$ cat config.mk
export PLATFORM = ihp-sg13g2
export DESIGN_NAME = bus_arbiter
export DESIGN_NICKNAME = d
export VERILOG_FILES = /design/src/rtl/bus_arbiter.sv
export SDC_FILE = /design/constraint.sdc
export NUM_CORES = 1
export LEC_CHECK = 0
export BUFFER_PORTS_ARGS = -buffer_cell sg13g2_buf_2
export CAP_MARGIN = 30
export CORE_MARGIN = 20
export CORE_UTILIZATION = 50
export CTS_BUF_LIST = sg13g2_buf_2 sg13g2_buf_4 sg13g2_buf_8
export CTS_CLUSTER_SIZE = 5
export DETAILED_ROUTE_END_ITERATION = 8
export PLACE_DENSITY = 0.82
export REMOVE_ABC_BUFFERS = 1
export SETUP_SLACK_MARGIN = 0.3
export SLEW_MARGIN = 5
export SYNTH_ARGS = -nofsm -noshare
export SYNTH_HDL_FRONTEND = slang
export SYNTH_SLANG_ARGS = --single-unit
$ cat constraint.sdc
create_clock -name clk -period 1.3 [get_ports clk]
set_input_delay 0.26 -clock clk [delete_from_list [all_inputs] [get_ports clk]]
set_output_delay 0.26 -clock clk [all_outputs]
set_load 0.01 [all_outputs]
$ cat src/rtl/bus_arbiter.sv
// bus_arbiter: shares one external memory bus between the fetch stage and the
// memory stage. One transaction in flight at a time, data side has priority,
// each result is held until its stage consumes it, and flushed requests still
// finish on the bus but their responses are thrown away.
module bus_arbiter (
    input  logic        clk,
    input  logic        reset,

    input  logic        fetch_request,
    input  logic [31:0] fetch_address,
    input  logic        fetch_accept,
    input  logic        fetch_flush,
    output logic [31:0] fetch_data,
    output logic        fetch_ready,

    input  logic        mem_request,
    input  logic [31:0] mem_address,
    input  logic [31:0] mem_write_data,
    input  logic [3:0]  mem_strobe,
    input  logic        mem_accept,
    input  logic        mem_flush,
    output logic [31:0] mem_read_data,
    output logic        mem_ready,

    output logic        ext_valid,
    output logic        ext_instruction,
    output logic [31:0] ext_address,
    output logic [31:0] ext_write_data,
    output logic [3:0]  ext_strobe,
    input  logic        ext_ready,
    input  logic [31:0] ext_read_data
);

    typedef enum logic [1:0] {
        IDLE       = 2'd0,
        BUSY_FETCH = 2'd1,
        BUSY_MEM   = 2'd2
    } state_t;

    state_t      state_q;
    logic        f_hold_q;
    logic        m_hold_q;
    logic        f_discard_q;
    logic        m_discard_q;
    logic [31:0] fetch_data_q;
    logic [31:0] mem_read_data_q;
    logic        ext_valid_q;
    logic        ext_instruction_q;
    logic [31:0] ext_address_q;
    logic [31:0] ext_write_data_q;
    logic [3:0]  ext_strobe_q;

    logic        fetch_pending;
    logic        mem_pending;

    // A side may issue only with no held result, no flush this cycle and no
    // transaction of its own still on the bus (live or being discarded).
    always_comb begin
        fetch_pending = fetch_request && !f_hold_q && !fetch_flush &&
                        (state_q != BUSY_FETCH) && !f_discard_q;
        mem_pending   = mem_request && !m_hold_q && !mem_flush &&
                        (state_q != BUSY_MEM) && !m_discard_q;
    end

    // Bus FSM with registered bus outputs and per-side hold/discard tracking.
    always_ff @(posedge clk) begin
        if (reset) begin
            state_q           <= IDLE;
            f_hold_q          <= 1'b0;
            m_hold_q          <= 1'b0;
            f_discard_q       <= 1'b0;
            m_discard_q       <= 1'b0;
            fetch_data_q      <= 32'd0;
            mem_read_data_q   <= 32'd0;
            ext_valid_q       <= 1'b0;
            ext_instruction_q <= 1'b0;
            ext_address_q     <= 32'd0;
            ext_write_data_q  <= 32'd0;
            ext_strobe_q      <= 4'd0;
        end else begin
            // Consuming or flushing a held result frees that side; a
            // completion below may set the flag again (later write wins).
            if (fetch_accept || fetch_flush) begin
                f_hold_q <= 1'b0;
            end
            if (mem_accept || mem_flush) begin
                m_hold_q <= 1'b0;
            end

            case (state_q)
                IDLE: begin
                    if (mem_pending) begin
                        ext_valid_q       <= 1'b1;
                        ext_instruction_q <= 1'b0;
                        ext_address_q     <= mem_address;
                        ext_write_data_q  <= mem_write_data;
                        ext_strobe_q      <= mem_strobe;
                        state_q           <= BUSY_MEM;
                    end else if (fetch_pending) begin
                        // Write data is a don't-care on reads; left as is.
                        ext_valid_q       <= 1'b1;
                        ext_instruction_q <= 1'b1;
                        ext_address_q     <= fetch_address;
                        ext_strobe_q      <= 4'd0;
                        state_q           <= BUSY_FETCH;
                    end
                end

                BUSY_FETCH: begin
                    if (ext_ready) begin
                        fetch_data_q <= ext_read_data;
                        // A flush arriving with the response drops it too.
                        if (f_discard_q || fetch_flush) begin
                            f_discard_q <= 1'b0;
                        end else begin
                            f_hold_q <= 1'b1;
                        end
                        ext_valid_q <= 1'b0;
                        state_q     <= IDLE;
                    end else if (fetch_flush) begin
                        f_discard_q <= 1'b1;
                    end
                end

                BUSY_MEM: begin
                    if (ext_ready) begin
                        mem_read_data_q <= ext_read_data;
                        // A flushed store has already reached memory; only
                        // the completion indication is suppressed.
                        if (m_discard_q || mem_flush) begin
                            m_discard_q <= 1'b0;
                        end else begin
                            m_hold_q <= 1'b1;
                        end
                        ext_valid_q <= 1'b0;
                        state_q     <= IDLE;
                    end else if (mem_flush) begin
                        m_discard_q <= 1'b1;
                    end
                end

                default: begin
                    ext_valid_q <= 1'b0;
                    state_q     <= IDLE;
                end
            endcase
        end
    end

    assign fetch_data      = fetch_data_q;
    assign fetch_ready     = f_hold_q;
    assign mem_read_data   = mem_read_data_q;
    assign mem_ready       = m_hold_q;
    assign ext_valid       = ext_valid_q;
    assign ext_instruction = ext_instruction_q;
    assign ext_address     = ext_address_q;
    assign ext_write_data  = ext_write_data_q;
    assign ext_strobe      = ext_strobe_q;

endmodule

$ cat ihp-sg13g2_excerpts/config.mk
# Some lines of ihp-sg13g2/config.mk
# A value set with ?= is a default, which the design's own settings replace.
export DONT_USE_CELLS += \
sg13g2_lgcp_1 \
sg13g2_sighold \
sg13g2_slgcp_1 \
sg13g2_dfrbp_2
export IO_PLACER_V ?= Metal2
export IO_PLACER_H ?= Metal3
export CORE_MARGIN ?= 17.5
export PLACE_DENSITY ?= 0.65
export MIN_ROUTING_LAYER    ?= Metal2
export MAX_ROUTING_LAYER    ?= Metal5
$ cat ihp-sg13g2_excerpts/tech.lef
# Some lines of ihp-sg13g2/lef/sg13g2_tech.lef
LAYER Metal2
  TYPE ROUTING ;
  DIRECTION VERTICAL ;
  PITCH 0.48 ;
  WIDTH 0.20 ;
END Metal2
LAYER Metal3
  TYPE ROUTING ;
  DIRECTION HORIZONTAL ;
  PITCH 0.42 ;
  WIDTH 0.20 ;
END Metal3
LAYER Metal4
  TYPE ROUTING ;
  DIRECTION VERTICAL ;
  PITCH 0.48 ;
  WIDTH 0.20 ;
END Metal4
LAYER Metal5
  TYPE ROUTING ;
  DIRECTION HORIZONTAL ;
  PITCH 0.42 ;
  WIDTH 0.20 ;
END Metal5
# Some lines of ihp-sg13g2/lef/sg13g2_stdcell.lef
SITE CoreSite
  CLASS CORE ;
  SIZE 0.48 BY 3.78 ;
END CoreSite
$ cat ihp-sg13g2_excerpts/setRC.tcl
# Some lines of ihp-sg13g2/setRC.tcl
# kohm/um and pF/um, for estimates until the routed wires are extracted.
set_layer_rc -layer Metal2 -resistance 2.53519E-03 -capacitance 1.69121E-04
set_layer_rc -layer Metal3 -resistance 1.54329E-03 -capacitance 1.82832E-04
set_layer_rc -layer Metal4 -resistance 6.31424E-04 -capacitance 1.66454E-04
set_layer_rc -layer Metal5 -resistance 6.84051E-04 -capacitance 8.57431E-05
set_wire_rc -signal -resistance 2.07259E-03 -capacitance 1.73072E-04
set_wire_rc -clock -resistance 2.48603E-03 -capacitance 1.44812E-04
$ cat ihp-sg13g2_excerpts/cells.lib
/* Excerpt of the cell library that the flow read, with its values unchanged. It holds, for a
   selection of cell families, the type with the most total area after synthesis of the first run.
   Some cells of the worst setup path after layout of the first run are included. Delay tables are
   given for some arcs of that path. Further tables are examples, with their first few index points
   only. Everything else is left out. */
/* ihp-sg13g2/lib/sg13g2_stdcell_typ_1p20V_25C.lib */
library (sg13g2_stdcell_typ_1p20V_25C) {
  delay_model : table_lookup;
  capacitive_load_unit (1,pf);
  leakage_power_unit : "1pW";
  time_unit : "1ns";
  voltage_unit : "1V";
  nom_temperature : 25;
  nom_voltage : 1.2;
  operating_conditions (sg13g2_stdcell_typ_1p20V_25C) {
    process : 1;
    temperature : 25;
    voltage : 1.2;
  }
  lu_table_template (TIMING_DELAY_7x7ds1) {
    variable_1 : input_net_transition;
    variable_2 : total_output_net_capacitance;
  }
  power_lut_template (passive_POWER_7x1ds1) {
    variable_1 : input_transition_time;
  }
  cell (sg13g2_a21oi_1) {
    area : 9.072;
    cell_leakage_power : 114.477;
    pin (Y) {
      direction : "output";
      function : "!((A1*A2)+B1)";
    }
    pin (A1) {
      direction : "input";
      capacitance : 0.00301392;
    }
    pin (A2) {
      direction : "input";
      capacitance : 0.00304949;
    }
    pin (B1) {
      direction : "input";
      capacitance : 0.00287829;
    }
  }
  cell (sg13g2_buf_1) {
    area : 7.2576;
    cell_leakage_power : 110.317;
    pin (X) {
      direction : "output";
      function : "A";
      timing () {
        related_pin : "A";
        timing_sense : positive_unate;
        timing_type : combinational;
        cell_rise (TIMING_DELAY_7x7ds1) {
          index_1 ("0.0186, 0.0966, 0.174, 0.3294, 0.6408, 1.263, 2.5074");
          index_2 ("0.001, 0.0234, 0.039, 0.0648, 0.108, 0.18, 0.3");
          values ( \
            "0.0497009, 0.115315, 0.158891, 0.230819, 0.350969, 0.551218, 0.884669", \
            "0.0829743, 0.149228, 0.192875, 0.26469, 0.385024, 0.585176, 0.91895", \
            "0.103788, 0.170779, 0.214343, 0.286279, 0.406452, 0.606907, 0.940268", \
            "0.132908, 0.202704, 0.246186, 0.317797, 0.437829, 0.63809, 0.971759", \
            "0.172056, 0.249008, 0.292117, 0.363637, 0.483223, 0.683356, 1.01661", \
            "0.224761, 0.315172, 0.358203, 0.429152, 0.5489, 0.747993, 1.08054", \
            "0.295565, 0.406667, 0.45348, 0.525325, 0.64542, 0.845755, 1.1786" \
          );
        }
      }
    }
    pin (A) {
      direction : "input";
      capacitance : 0.00226339;
    }
  }
  cell (sg13g2_dfrbpq_1) {
    area : 48.9888;
    cell_leakage_power : 510.516;
    pin (Q) {
      direction : "output";
      function : "IQ";
    }
    pin (CLK) {
      direction : "input";
      capacitance : 0.00276968;
      internal_power () {
        rise_power (passive_POWER_7x1ds1) {
          index_1 ("0.0186, 0.0966, 0.174");
          values ( \
            "0.0110468, 0.0106605, 0.0106869" \
          );
        }
      }
    }
    pin (D) {
      direction : "input";
      capacitance : 0.00141962;
    }
    pin (RESET_B) {
      direction : "input";
      capacitance : 0.00508666;
    }
    ff (IQ,IQN) {
      clear : "RESET_B'";
      clocked_on : "CLK";
      next_state : "D";
    }
  }
  cell (sg13g2_inv_1) {
    area : 5.4432;
    cell_leakage_power : 63.0032;
    pin (Y) {
      direction : "output";
      function : "!(A)";
    }
    pin (A) {
      direction : "input";
      capacitance : 0.00286745;
    }
  }
  cell (sg13g2_nand2_1) {
    area : 7.2576;
    cell_leakage_power : 81.2456;
    pin (Y) {
      direction : "output";
      function : "!(A*B)";
      timing () {
        related_pin : "B";
        timing_sense : negative_unate;
        timing_type : combinational;
        cell_fall (TIMING_DELAY_7x7ds1) {
          index_1 ("0.0186, 0.0966, 0.174, 0.3294, 0.6408, 1.263, 2.5074");
          index_2 ("0.001, 0.0234, 0.039, 0.0648, 0.108, 0.18, 0.3");
          values ( \
            "0.0350609, 0.128175, 0.191859, 0.297118, 0.473446, 0.766725, 1.25585", \
            "0.0596944, 0.16506, 0.229528, 0.335047, 0.5114, 0.805367, 1.2942", \
            "0.0739712, 0.196359, 0.264002, 0.370969, 0.547623, 0.84148, 1.33094", \
            "0.0923331, 0.247586, 0.323694, 0.43819, 0.618674, 0.913244, 1.40263", \
            "0.116725, 0.327295, 0.421046, 0.55329, 0.750662, 1.05624, 1.54838", \
            "0.151386, 0.445147, 0.56843, 0.735453, 0.970356, 1.31214, 1.83084", \
            "0.202186, 0.606791, 0.781096, 1.00635, 1.30755, 1.72415, 2.31785" \
          );
        }
      }
    }
    pin (A) {
      direction : "input";
      capacitance : 0.00288593;
    }
    pin (B) {
      direction : "input";
      capacitance : 0.00297812;
    }
  }
}
## Yosys cells after proc, flatten, opt, wreduce, memory -nomap -nowiden

Index checks and enable logic that the tools add are counted.

| operators by class | value |
|---|---|
| equality and inequality tests | 8 |
| multiplexer cells | 27 |
| reduce and logical (&&, ||, !) cells | 30 |

Operator list:

| kind | number |
|---|---|
| $mux 32 | 2 |
| $mux 1 | 18 |
| $reduce_and 2->1 | 5 |
| $logic_and 1x1->1 | 8 |
| $mux 4 | 2 |
| $ne 2x1->1 const B | 4 |
| $logic_not 1->1 | 6 |
| $mux 2 | 3 |
| $reduce_and 3->1 | 2 |
| $reduce_bool 2->1 | 3 |
| $logic_or 1x1->1 | 4 |
| $pmux 2 s2 | 1 |
| $ne 3x3->1 const B | 1 |
| $eq 2x1->1 const B | 1 |
| $eq 2x2->1 const B | 1 |
| $logic_not 2->1 | 1 |
| $ne 2x2->1 const B | 1 |
| $pmux 1 s2 | 1 |
| $reduce_or 2->1 | 1 |

| storage, ports and cells | value |
|---|---|
| bits in registers | 140 |
| output and inout bits | 136 |

## Longest topological paths before layout

Gate-level depths: netlist of the first run.

| logic depth | value |
|---|---|
| depth after elaboration | 8 |
| gate-level depth with buffers | 8 |
| depth with buffers taken out | 4 |

## Worst setup path after synthesis of the first run

OpenSTA, ideal clock, no wires.

| timing | value |
|---|---|
| path type | input to register |
| start | input mem_flush |
| end | register ext_address_q[26], in the netlist ext_address[26] |
| arrival time | 0.995 ns |
| required time | 1.162 ns |
| path slack | 0.167 ns |
| cell stages on the path | 6 |
| path through | or2_1 nor4_1 buf_8 nor2_2 buf_8 a221oi_1 |

| on the way | value |
|---|---|
| longest elaborated chain between the ends | 6 |
| elaborated cells between the ends (all ways) | 7 |
| classes of those cells | mux: 1; reduce/logical: 6 |

RTL lines:

| element | RTL line | source |
|---|---|---|
| from (decl) | 21 | `input logic mem_flush,` |
| $logic_not 1->1 * | 61 | `mem_pending = mem_request && !m_hold_q && !mem_flush &&` |
| $logic_and 1x1->1 * (2 in a row) | 61 |  |
| $logic_and 1x1->1 * | 62 | `(state_q != BUSY_MEM) && !m_discard_q;` |
| $reduce_bool 2->1 (no source line) | n/a |  |
| $reduce_and 2->1 (no source line) | n/a |  |
| to (signal assigned) | 95 | `ext_address_q <= mem_address;` |
| to (signal assigned) | 103 | `ext_address_q <= fetch_address;` |
| to (decl) | 49 | `logic [31:0] ext_address_q;` |

Mark *: on every way between the ends. The rest lies on a longest branch, timed or not.
A chain may end at the register's enable or synchronous reset.

## Worst setup path after layout of the first run

| timing | value |
|---|---|
| start | register state_q[0] |
| end | register ext_address_q[6], in the netlist ext_address[6] |

| on the way | value |
|---|---|
| longest elaborated chain between the ends | 5 |
| elaborated cells between the ends (all ways) | 10 |
| classes of those cells | eq/ne: 2; mux: 1; reduce/logical: 7 |

RTL lines:

| element | RTL line | source |
|---|---|---|
| from (decl) | 40 | `state_t state_q;` |
| from (signal assigned) | 68 | `state_q <= IDLE;` |
| from (signal assigned) | 98 | `state_q <= BUSY_MEM;` |
| from (signal assigned) | 105 | `state_q <= BUSY_FETCH;` |
| $ne 2x1->1 / $ne 2x2->1 (equally long branches) | 60, 62 |  |
| $logic_and 1x1->1 (on tied branches) | 59, 61 |  |
| $logic_and 1x1->1 (on tied branches) | 60, 62 |  |
| $reduce_bool 2->1 (no source line) | n/a |  |
| $reduce_and 2->1 (no source line) | n/a |  |

Parallel ways exist; a longest one is shown, timed or not.

## Use of the excerpt's cells after synthesis of the first run

Cells by type:

| library cell | number | area (um^2) |
|---|---|---|
| dfrbpq_1 | 140 | 6858.4 |
| nand2_1 | 226 | 1640.2 |
| a21oi_1 | 104 | 943.5 |
| inv_1 | 37 | 201.4 |
| buf_1 | 27 | 196.0 |
| other types (21) | 141 | 1706.1 |
| all cells | 675 | 11545.6 |

## Worst setup path after layout of the first run, arc by arc

Loads are pin plus wire capacitance. Wire resistance can move a delay away from a plain table lookup.

| launch | value |
|---|---|
| path type | register to register |
| clock arrival at the launching flip-flop | 0.2984 ns |

Arcs:

| library cell | pins | edges | input wire delay (ns) | input transition (ns) | fanout | load capacitance (pF) | arc delay (ns) |
|---|---|---|---|---|---|---|---|
| dfrbpq_2 | CLK to Q | rise to rise | 0.0000 | 0.0248 | 7 | 0.0304 | 0.2164 |
| buf_1 | A to X | rise to rise | 0.0004 | 0.0727 | 1 | 0.0099 | 0.0989 |
| nor2b_2 | A to Y | rise to fall | 0.0002 | 0.0499 | 3 | 0.0216 | 0.0577 |
| nor3_2 | B to Y | fall to rise | 0.0002 | 0.0498 | 2 | 0.0169 | 0.1461 |
| buf_2 | A to X | rise to rise | 0.0002 | 0.1377 | 4 | 0.0267 | 0.1465 |
| buf_8 | A to X | rise to rise | 0.0006 | 0.0665 | 8 | 0.0393 | 0.0940 |
| nand2_1 | B to Y | rise to fall | 0.0008 | 0.0337 | 1 | 0.0092 | 0.0747 |
| a221oi_1 | B1 to Y | fall to rise | 0.0001 | 0.0626 | 1 | 0.0076 | 0.1704 |

| end of the path | value |
|---|---|
| arrival time | 1.3056 ns |
| required time | 1.4409 ns |
| path slack | 0.1352 ns |

==> results of run 1 <==
-- final timing paths --
| path | start | endpoint | slack, ns | cells past startpoint |
|---|---|---|---|---|
| worst min register to register | ext_write_data[29] | ext_write_data[29] | 0.29 | 2 |
| worst max-delay path | state_q[0] | ext_address[6] | 0.14 | 7 |
| worst max register to register | state_q[0] | ext_address[6] | 0.14 | 7 |
| worst min-delay path | fetch_flush | fetch_ready | 0.10 | 2 |
-- metal layers --
metal	up-vias	routed length, microns	GRT usage [%]
Metal5	-	27	0
Metal4	5	2230	0.355
Metal3	288	13300	16.2
Metal2	3078	18700	30.6
Metal1	3375	-	-
-- power by group --
group / switching [uW] / internal, uW
combinational: 604 / 581
sequential: 76.2 / 6120
clock: 1440 / 2780
-- through the flow --
step	cells	worst slack, ns	total power [uW]	setup TNS, ns	util, %
6_report	1238	0.135	11600	0	81.4
5_1_grt	1238	0.0426	11900	0	81.4
4_1_cts	1214	0.212	11400	0	75.7
3_5_place_dp	1132	-0.169	7150	-4.50	68.3
3_3_place_gp	1131	-0.0807	7120	-1.13	68.3
2_1_floorplan	753	-1.50	6580	-86.06	-
-- kinds of logic (layout without fill, tap and decap cells) --
kind of cell,Yosys count,count (layout),synth area share [%]
simple gates,264,264,17.4
flops,140,140,59.4
compound gates,171,171,15.5
other cells,1,140,0.0629
buf+inv,98,522,7.51
mux,1,1,0.157
-- timing repair --
item | in CTS | in global routing
gates resized for setup | 51 | 158
setup buffers | 21 | 24
pin swaps | 36 | 66
cloned | 0 | 0
setup endpoints to repair | 138 | 134
-- registers in the layout (all words and copies together), names as in the netlist --
name,count
ext_address,32
ext_instruction,1
ext_strobe,4
ext_valid,1
ext_write_data,32
f_discard_q,1
fetch_data,32
fetch_ready,1
m_discard_q,1
mem_read_data,32
mem_ready,1
state_q,2
-- synth_stat cells, drive strengths merged (2+ instances only) --
master and number:
a21oi 104, nor3 10, buf 61, inv 37, and4 2, nor2 7
a221oi 32, nand4 5, nand3 6, dfrbpq 140, a22oi 34, nand2 226
nand2b 2, nor2b 3
-- area by class of cell --
class                      count  area share [%]
timing repair buffer         424            25.5
inverter                      37            1.11
multi-input combinational    436            23.3
clock inverter                12           0.359
sequential                   140            37.7
tie                          140            5.58
clock buffer                  49            6.35
-- worst register-to-register path: cells and delay by family (launching register included) --
kind	cells	stage delay, ns
buf+inv	3	0.34
compound gates	1	0.17
flops	1	0.22
simple gates	3	0.29
==> results.json, run 1 <==
{
  "dpl_cell_area_sq_mm": 0.0153,
  "vias": 6746,
  "synth_ff_type": "dfrbpq_1",
  "taps": 0,
  "crit_path_end_kind": "flop",
  "die_area_sq_mm": 0.0369,
  "yosysWarnings": 1,
  "cap_violations": 0,
  "areaGrowthSynthToFinish_pct": 57.6,
  "maxSlewViolCount": 0,
  "grt_antenna_before_repair": 0,
  "final_common_cell": "buf_2",
  "cp_cell_sequence": "buf_1 -> nor2b_2 -> nor3_2 -> buf_2 -> buf_8 -> nand2_1 -> a221oi_1",
  "p_leak_uw": 0.419,
  "crit_fanout": 8,
  "root_buffer": "buf_8",
  "core_region_area_sq_mm": 0.0224,
  "hpwl_microns": 25200,
  "peakVddDrop_mv": 18.8,
  "syn_area_sq_mm": 0.0115,
  "ys_ff_latch": 140,
  "fmax_mhz": 859,
  "drive_gt1_share_pct": 40.6,
  "grt_pass1_wl_microns": 46400,
  "synth_cell_type_count": 26,
  "power.density_mw_per_mm2": 638,
  "violations": "max-fanout violations",
  "grt_max_degree": 17,
  "via_per_inst": 5.45,
  "critical_path.slowest_cell": "dfrbpq_2",
  "initial_utilization_pct": 51.6,
  "synth_cells": 675,
  "slowest_delay_ns": 0.22,
  "status": "finished, violations left",
  "crit_buf_inv": 3,
  "htree_levels": 5,
  "drt_iter0_drc": 564,
  "rows": 39,
  "cts_tree": "built",
  "diodes": 0,
  "rsz0062_at_grt": "true",
  "clock_path_buffers": 3,
  "critPathRequiredTime_ns": 1.44,
  "cts.sinks": 140,
  "fillers": 864,
  "drtAntennaViolNets": 0,
  "clk_latency_ns": 0.31,
  "numCtsBuffers": 49,
  "fin_crit_ns": 1.16,
  "cp.arrival_ns": 1.31,
  "drv_fanout": 1,
  "fin_worst_skew_ns": 0.00793,
  "hold_violations": 0,
  "die_width_microns": 192,
  "clk_pin_slew_ns": 0.03,
  "start_kind": "flop",
  "synth.area.top_cells": "dfrbpq_1 (59%), nand2_1 (14%), a21oi_1 (8.2%)",
  "fin_crit_sh_pct": 89.6,
  "worstHoldPathType": "in -> reg",
  "ys_seq_area_share_pct": 59.4,
  "setup_viol": 0,
  "io_pins": 277,
  "place_congestion": 0.571,
  "mostFrequentLayoutCells": "buf_2 (296), nand2_1 (172), tiehi (140)",
  "seq_area_sq_mm": 0.00687,
  "drcViolationCount": 0,
  "die_y_microns": 192,
  "multi_input_area_sq_mm": 0.00425,
  "hold-worst-slack_ns": 0.103,
  "grt.total_usage_pct": 11.3,
  "fin_area_sq_mm": 0.0182,
  "drt_wl_total_microns": 34300,
  "syn_area_per_cell_sq_um": 17.1,
  "max_slew_margin_pct": 89.9,
  "worstMarginPinSlew_ns": 0.254,
  "io_buffer_count": 276,
  "netlist.area_leader.share_pct": 59.4,
  "grt_pass1_vias": 6516,
  "grt_overflow": 0,
  "worstSetupPathType": "reg -> reg",
  "holdBufCountCts": 0,
  "dr.pass1.iters": 5,
  "critPathTopFamily": "buffers and inverters",
  "wire_per_inst_microns": 27.7,
  "nNetsFinal": 1369,
  "post-synth-top-area-cell": "dfrbpq_1"
}
No activity file was read; power rests on OpenSTA's default activity.
==> inputs of run 2 (changes only) <==
- clock period: 1.3 -> 1.2 ns (I/O delays scaled with it)
==> run 2 against run 1 <==
Effect of this change:
- the run ends with max-fanout violations, negative setup slack unresolved
- design area is 9.6% higher
- global-route usage up 1.9 points
- worst hold slack improved by 0.0027 ns
- sequential share of layout area fell by 3.3 points
- clock skew up 0.0020 ns
- fmax fell by 11%
- sequential power is 8.7% higher
- critical endpoint is now ext_address[29]
- largest power group unchanged
- highest routed layer unchanged
==> results.json, run 2 (synthesized netlist as in run 1, its figures left out) <==
{
  "grt_max_degree": 17,
  "htree_levels": 5,
  "crit_path_end_kind": "flop",
  "cap_violations": 0,
  "critical_path.slowest_cell": "nor4_2",
  "pwr-share-clk_pct": 36.2,
  "final_core_util_pct": 89.2,
  "fin_worst_skew_ns": 0.00996,
  "grt_pass1_vias": 6971,
  "worstHoldPathType": "in -> reg",
  "dr.pass1.iters": 5,
  "fin_crit_sh_pct": 110,
  "rsz0062_at_grt": "true",
  "fin_total_pwr_uw": 13200,
  "mostFrequentLayoutCells": "buf_2 (299), nand2_2 (168), tiehi (140)",
  "drt_wl_total_microns": 46700,
  "drcViolationCount": 0,
  "seqPwrFrac_pct": 51.2,
  "rows": 39,
  "die_area_sq_mm": 0.0369,
  "violations": "max-fanout violations, negative setup slack",
  "post-place-ws_ns": -0.210,
  "place_congestion": 0.569,
  "critPathRequiredTime_ns": 1.33,
  "peakVddDrop_mv": 6.95,
  "wire_per_inst_microns": 37.2,
  "setup_viol": 24,
  "final_common_cell": "buf_2",
  "cts_tree": "built",
  "maxSlewViolCount": 0,
  "comb_power_share_pct": 12.6,
  "switching_share_pct": 20.6,
  "taps": 0,
  "max_slew_margin_pct": 88.5,
  "grt_pass1_wl_microns": 53900,
  "p_switching_uw": 2710,
  "io_pins": 277,
  "slowest_delay_ns": 0.23,
  "p_leak_uw": 0.394,
  "hpwl_microns": 25000,
  "fmax_mhz": 760,
  "clock_path_buffers": 3,
  "fin_crit_ns": 1.32,
  "clk_pin_slew_ns": 0.03,
  "cts.sinks": 140,
  "crit_fanout": 5,
  "cp_cell_sequence": "or2_1 -> nor4_2 -> nor2_2 -> buf_8 -> buf_8 -> a221oi_1",
  "clk_latency_ns": 0.31,
  "root_buffer": "buf_8",
  "diodes": 0,
  "die_y_microns": 192,
  "worstMarginPinSlew_ns": 0.289,
  "hold_violations": 0,
  "cp.arrival_ns": 1.45,
  "initial_utilization_pct": 51.6,
  "drive_gt1_share_pct": 57.5,
  "grt.total_usage_pct": 13.3,
  "drtAntennaViolNets": 0,
  "numCtsBuffers": 49,
  "setup_slack_ns": -0.116,
  "areaGrowthSynthToFinish_pct": 72.7,
  "power.density_mw_per_mm2": 660,
  "grt_antenna_before_repair": 0,
  "nNetsFinal": 1384,
  "die_width_microns": 192,
  "via_per_inst": 6.38,
  "p_int_uw": 10400,
  "drv_fanout": 1,
  "start_kind": "flop",
  "drt_iter0_drc": 886,
  "status": "finished, violations left",
  "grt_overflow": 0,
  "critPathMostFrequentCell": "buf_8",
  "worstSetupPathType": "reg -> reg",
  "core_region_area_sq_mm": 0.0224,
  "hold-worst-slack_ns": 0.105,
  "io_buffer_count": 276,
  "vias": 7997
}
run 2: path summary, 6_finish.rpt:
check,endpoint,cells after the start,start,slack (ns)
worst max-delay path,ext_address[29],6,mem_ready,-0.12
worst min-delay path,ext_write_data[3],3,mem_write_data[3],0.11
worst max register to register,ext_address[29],6,mem_ready,-0.12
worst min register to register,fetch_data[27],2,fetch_data[27],0.29
run 2: power groups by stage:
stage	Clock [uW]	Sequential (uW)	Combinational [uW]
final	4760	6730	1660
after global routing	4950	6740	1740
after CTS	4570	6710	1370
after detailed placement	0	6750	1030
after global placement	0	6740	1010
after floorplan	0	6780	346
run 2: layer usage:
metal	vias to the layer above	part of all wire, %	routed length [microns]	GRT usage, %
Metal1	3416	-	-	-
Metal2	3943	52	24100	37.1
Metal4	9	12	5710	0.966
Metal5	-	0.092	43	0
Metal3	629	36	16800	17.5
run 2: stage by stage:
step / area [sq um] / std cells / setup TNS, ns
3_3_place_gp: 15500 / 1136 / -2.21
3_5_place_dp: 15500 / 1137 / -7.47
6_report: 19900 / 1253 / -0.938
4_1_cts: 18900 / 1230 / 0
2_1_floorplan: 11900 / 753 / -95.06
5_1_grt: 19900 / 1253 / -3.17
run 2: worst max-delay path, delay by kind of cell, from the launching register on:
kind	cells	cell delay, ns
DFF	1	0.19
buffers and inverters	2	0.19
and+or+nand+nor	3	0.54
AOI/OAI and AO/OA	1	0.23
run 2: timing repair:
| action | CTS | global route |
|---|---|---|
| setup buffers | 32 | 23 |
| hold endpoints to repair | 0 | 0 |
| pin swaps | 168 | 105 |
| endpoints found under the setup margin | 138 | 144 |
| hold buffers | 0 | 0 |
| resized for setup | 309 | 141 |
run 2: area by class of cell:
| type | instances | area, sq um |
|---|---|---|
| sequential | 140 | 6870 |
| timing repair buffer | 439 | 5570 |
| multi-input combinational | 436 | 5060 |
| fill | 542 | 2420 |
| clock buffer | 49 | 1160 |
| tie | 140 | 1020 |
| inverter | 37 | 201 |
| clock inverter | 12 | 65.3 |
==> inputs of run 3 (changes only) <==
- REMOVE_ABC_BUFFERS: 1 -> not set
==> run 3 against run 2 <==
Effect of this change:
- the flow finishes with violations (max-fanout violations)
- count of clock-buffer cells in the layout unchanged
- design area decreased by 4.8%
- power decreased by 2.7%
- wire length decreased by 21%
==> results.json, run 3 (synthesized netlist as in run 1, its figures left out) <==
{
  "status": "finished, violations left",
  "violations": "max-fanout violations",
  "nNetsFinal": 1382,
  "finalNonFillerCells": 1251,
  "areaGrowthSynthToFinish_pct": 64.4,
  "p_leak_uw": 0.404,
  "numCtsBuffers": 49,
  "grt_overflow": 0,
  "die_area_sq_mm": 0.0369,
  "rsz0062_at_grt": "true",
  "drcViolationCount": 0,
  "die_y_microns": 192,
  "grt.total_usage_pct": 12.3,
  "clk_pin_slew_ns": 0.03,
  "maxSlewViolCount": 0,
  "grt_pass1_vias": 6906,
  "fin_worst_skew_ns": 0.00753,
  "drtAntennaViolNets": 0,
  "reg2regPathDepth": 7,
  "setup_viol": 0,
  "worstSetupPathType": "reg -> reg",
  "drive_gt1_share_pct": 46.8,
  "reg2reg_from": "state_q[0]",
  "cts_tree": "built",
  "io_buffer_count": 276,
  "fin_crit_sh_pct": 99.1,
  "holdPathStages": 2,
  "critPathRequiredTime_ns": 1.34,
  "setup_tns_ns": 0,
  "place_inst": 1132,
  "drt_iter0_drc": 601,
  "taps": 0,
  "cp.arrival_ns": 1.33,
  "initial_utilization_pct": 51.6,
  "clk_latency_ns": 0.30,
  "place_congestion": 0.562,
  "hold-path-endpoint": "fetch_ready",
  "root_buffer": "buf_8",
  "fmax_mhz": 841,
  "reg2reg_to": "ext_address[25]",
  "clock_path_buffers": 3,
  "hold_start": "fetch_flush",
  "diodes": 0,
  "peakVddDrop_mv": 18.8,
  "power.density_mw_per_mm2": 675,
  "htree_levels": 5,
  "worstMarginPinSlew_ns": 0.212,
  "grt_max_degree": 17,
  "cts.sinks": 140,
  "crit_fanout": 8,
  "core_region_area_sq_mm": 0.0224,
  "hpwl_microns": 25100,
  "ff2ff_setup_slack_ns": 0.01,
  "die_width_microns": 192,
  "dpl_cell_area_sq_mm": 0.0155,
  "vias": 7018,
  "dr.pass1.iters": 5,
  "drt_wl_total_microns": 36800,
  "fin_crit_ns": 1.19,
  "final_common_cell": "buf_2",
  "worstHoldPathType": "in -> reg",
  "io_pins": 277,
  "rows": 39,
  "start_kind": "flop",
  "fin_area_sq_mm": 0.0190,
  "hold_violations": 0,
  "grt_antenna_before_repair": 0,
  "cap_violations": 0,
  "max_slew_margin_pct": 91.6,
  "final_core_util_pct": 84.9,
  "grt_pass1_wl_microns": 50700,
  "drv_fanout": 1,
  "via_per_inst": 5.61,
  "fin_total_pwr_uw": 12800,
  "crit_path_end_kind": "flop",
  "wire_per_inst_microns": 29.4,
  "mostFrequentLayoutCells": "buf_2 (301), tiehi (140), nand2_1 (138)"
}
-- run 3: cell count changes in the layout (fill, tap and decap cells not counted), moves of 2 or more --
cell      before  now
nand2_1       58  138
nand2_2      168   88
a21oi_1        6   56
a21oi_2       98   48
buf_16        31   15
buf_8         85  100
buf_1         63   57
nor3_1         0    4
nor3_2        10    6
buf_4         10   13
buf_2        299  301
dfrbpq_1     133  135
dfrbpq_2       7    5
-- run 3: worst max-delay path: stages, from the launching register on --
cell	delay [ns]
dfrbpq_2	0.21
buf_1	0.10
nor4_2	0.18
buf_1	0.12
nor2_2	0.06
buf_8	0.11
buf_8	0.08
a221oi_1	0.18
-- run 3: how the worst max path moves through the flow --
stage | from | end | slack [ns] | depth (start not counted)
3_5_place_dp | mem_flush | ext_write_data[1] | -0.17 | 8
6_report | state_q[0] | ext_address[25] | 0.01 | 7
3_3_place_gp | mem_flush | ext_address[8] | -0.007 | 7
2_1_floorplan | mem_flush | ext_address[26] | 0.15 | 6
5_1_grt | m_discard_q | ext_address[18] | -0.02 | 7
4_1_cts | mem_ready | ext_address[8] | 0.13 | 8
-- run 3: power by group --
part           internal, uW  total (uW)  switching [uW]
sequential             6630        6720            89.7
combinational           767        1490             722
clock                  3010        4600            1590
total                 10400       12800            2400
-- run 3: timing repair --
action	CTS	global route
gates cloned	0	0
pin swaps	96	51
setup endpoints to repair	138	141
hold buffers	0	0
setup buffers	43	15
resized for setup	177	105
-- run 3: through the flow --
step                      setup WS, ns  hold slack (ns)
after CTS                        0.130           0.0609
final                           0.0107           0.0881
after floorplan                  0.154            0.275
after detailed placement        -0.168            0.286
after global placement        -0.00706            0.282
after global routing           -0.0207           0.0579
-- run 3: cell type report --
class,instances,area [sq um]
Multi-Input combinational cell,436,4460
Timing Repair Buffer,437,5220
Inverter,37,201
Fill cell,741,3370
Sequential cell,140,6870
Clock inverter,12,65.3
Clock buffer,49,1160
Tie cell,140,1020
-- run 3: metal layers --
metal	GRT usage, %	vias up	wire, microns	share of wire [%]
Metal1	-	3394	-	-
Metal2	32.9	3232	19500	53
Metal3	17.2	377	14200	39
Metal4	0.733	15	2890	7.8
Metal5	0.278	-	230	0.63
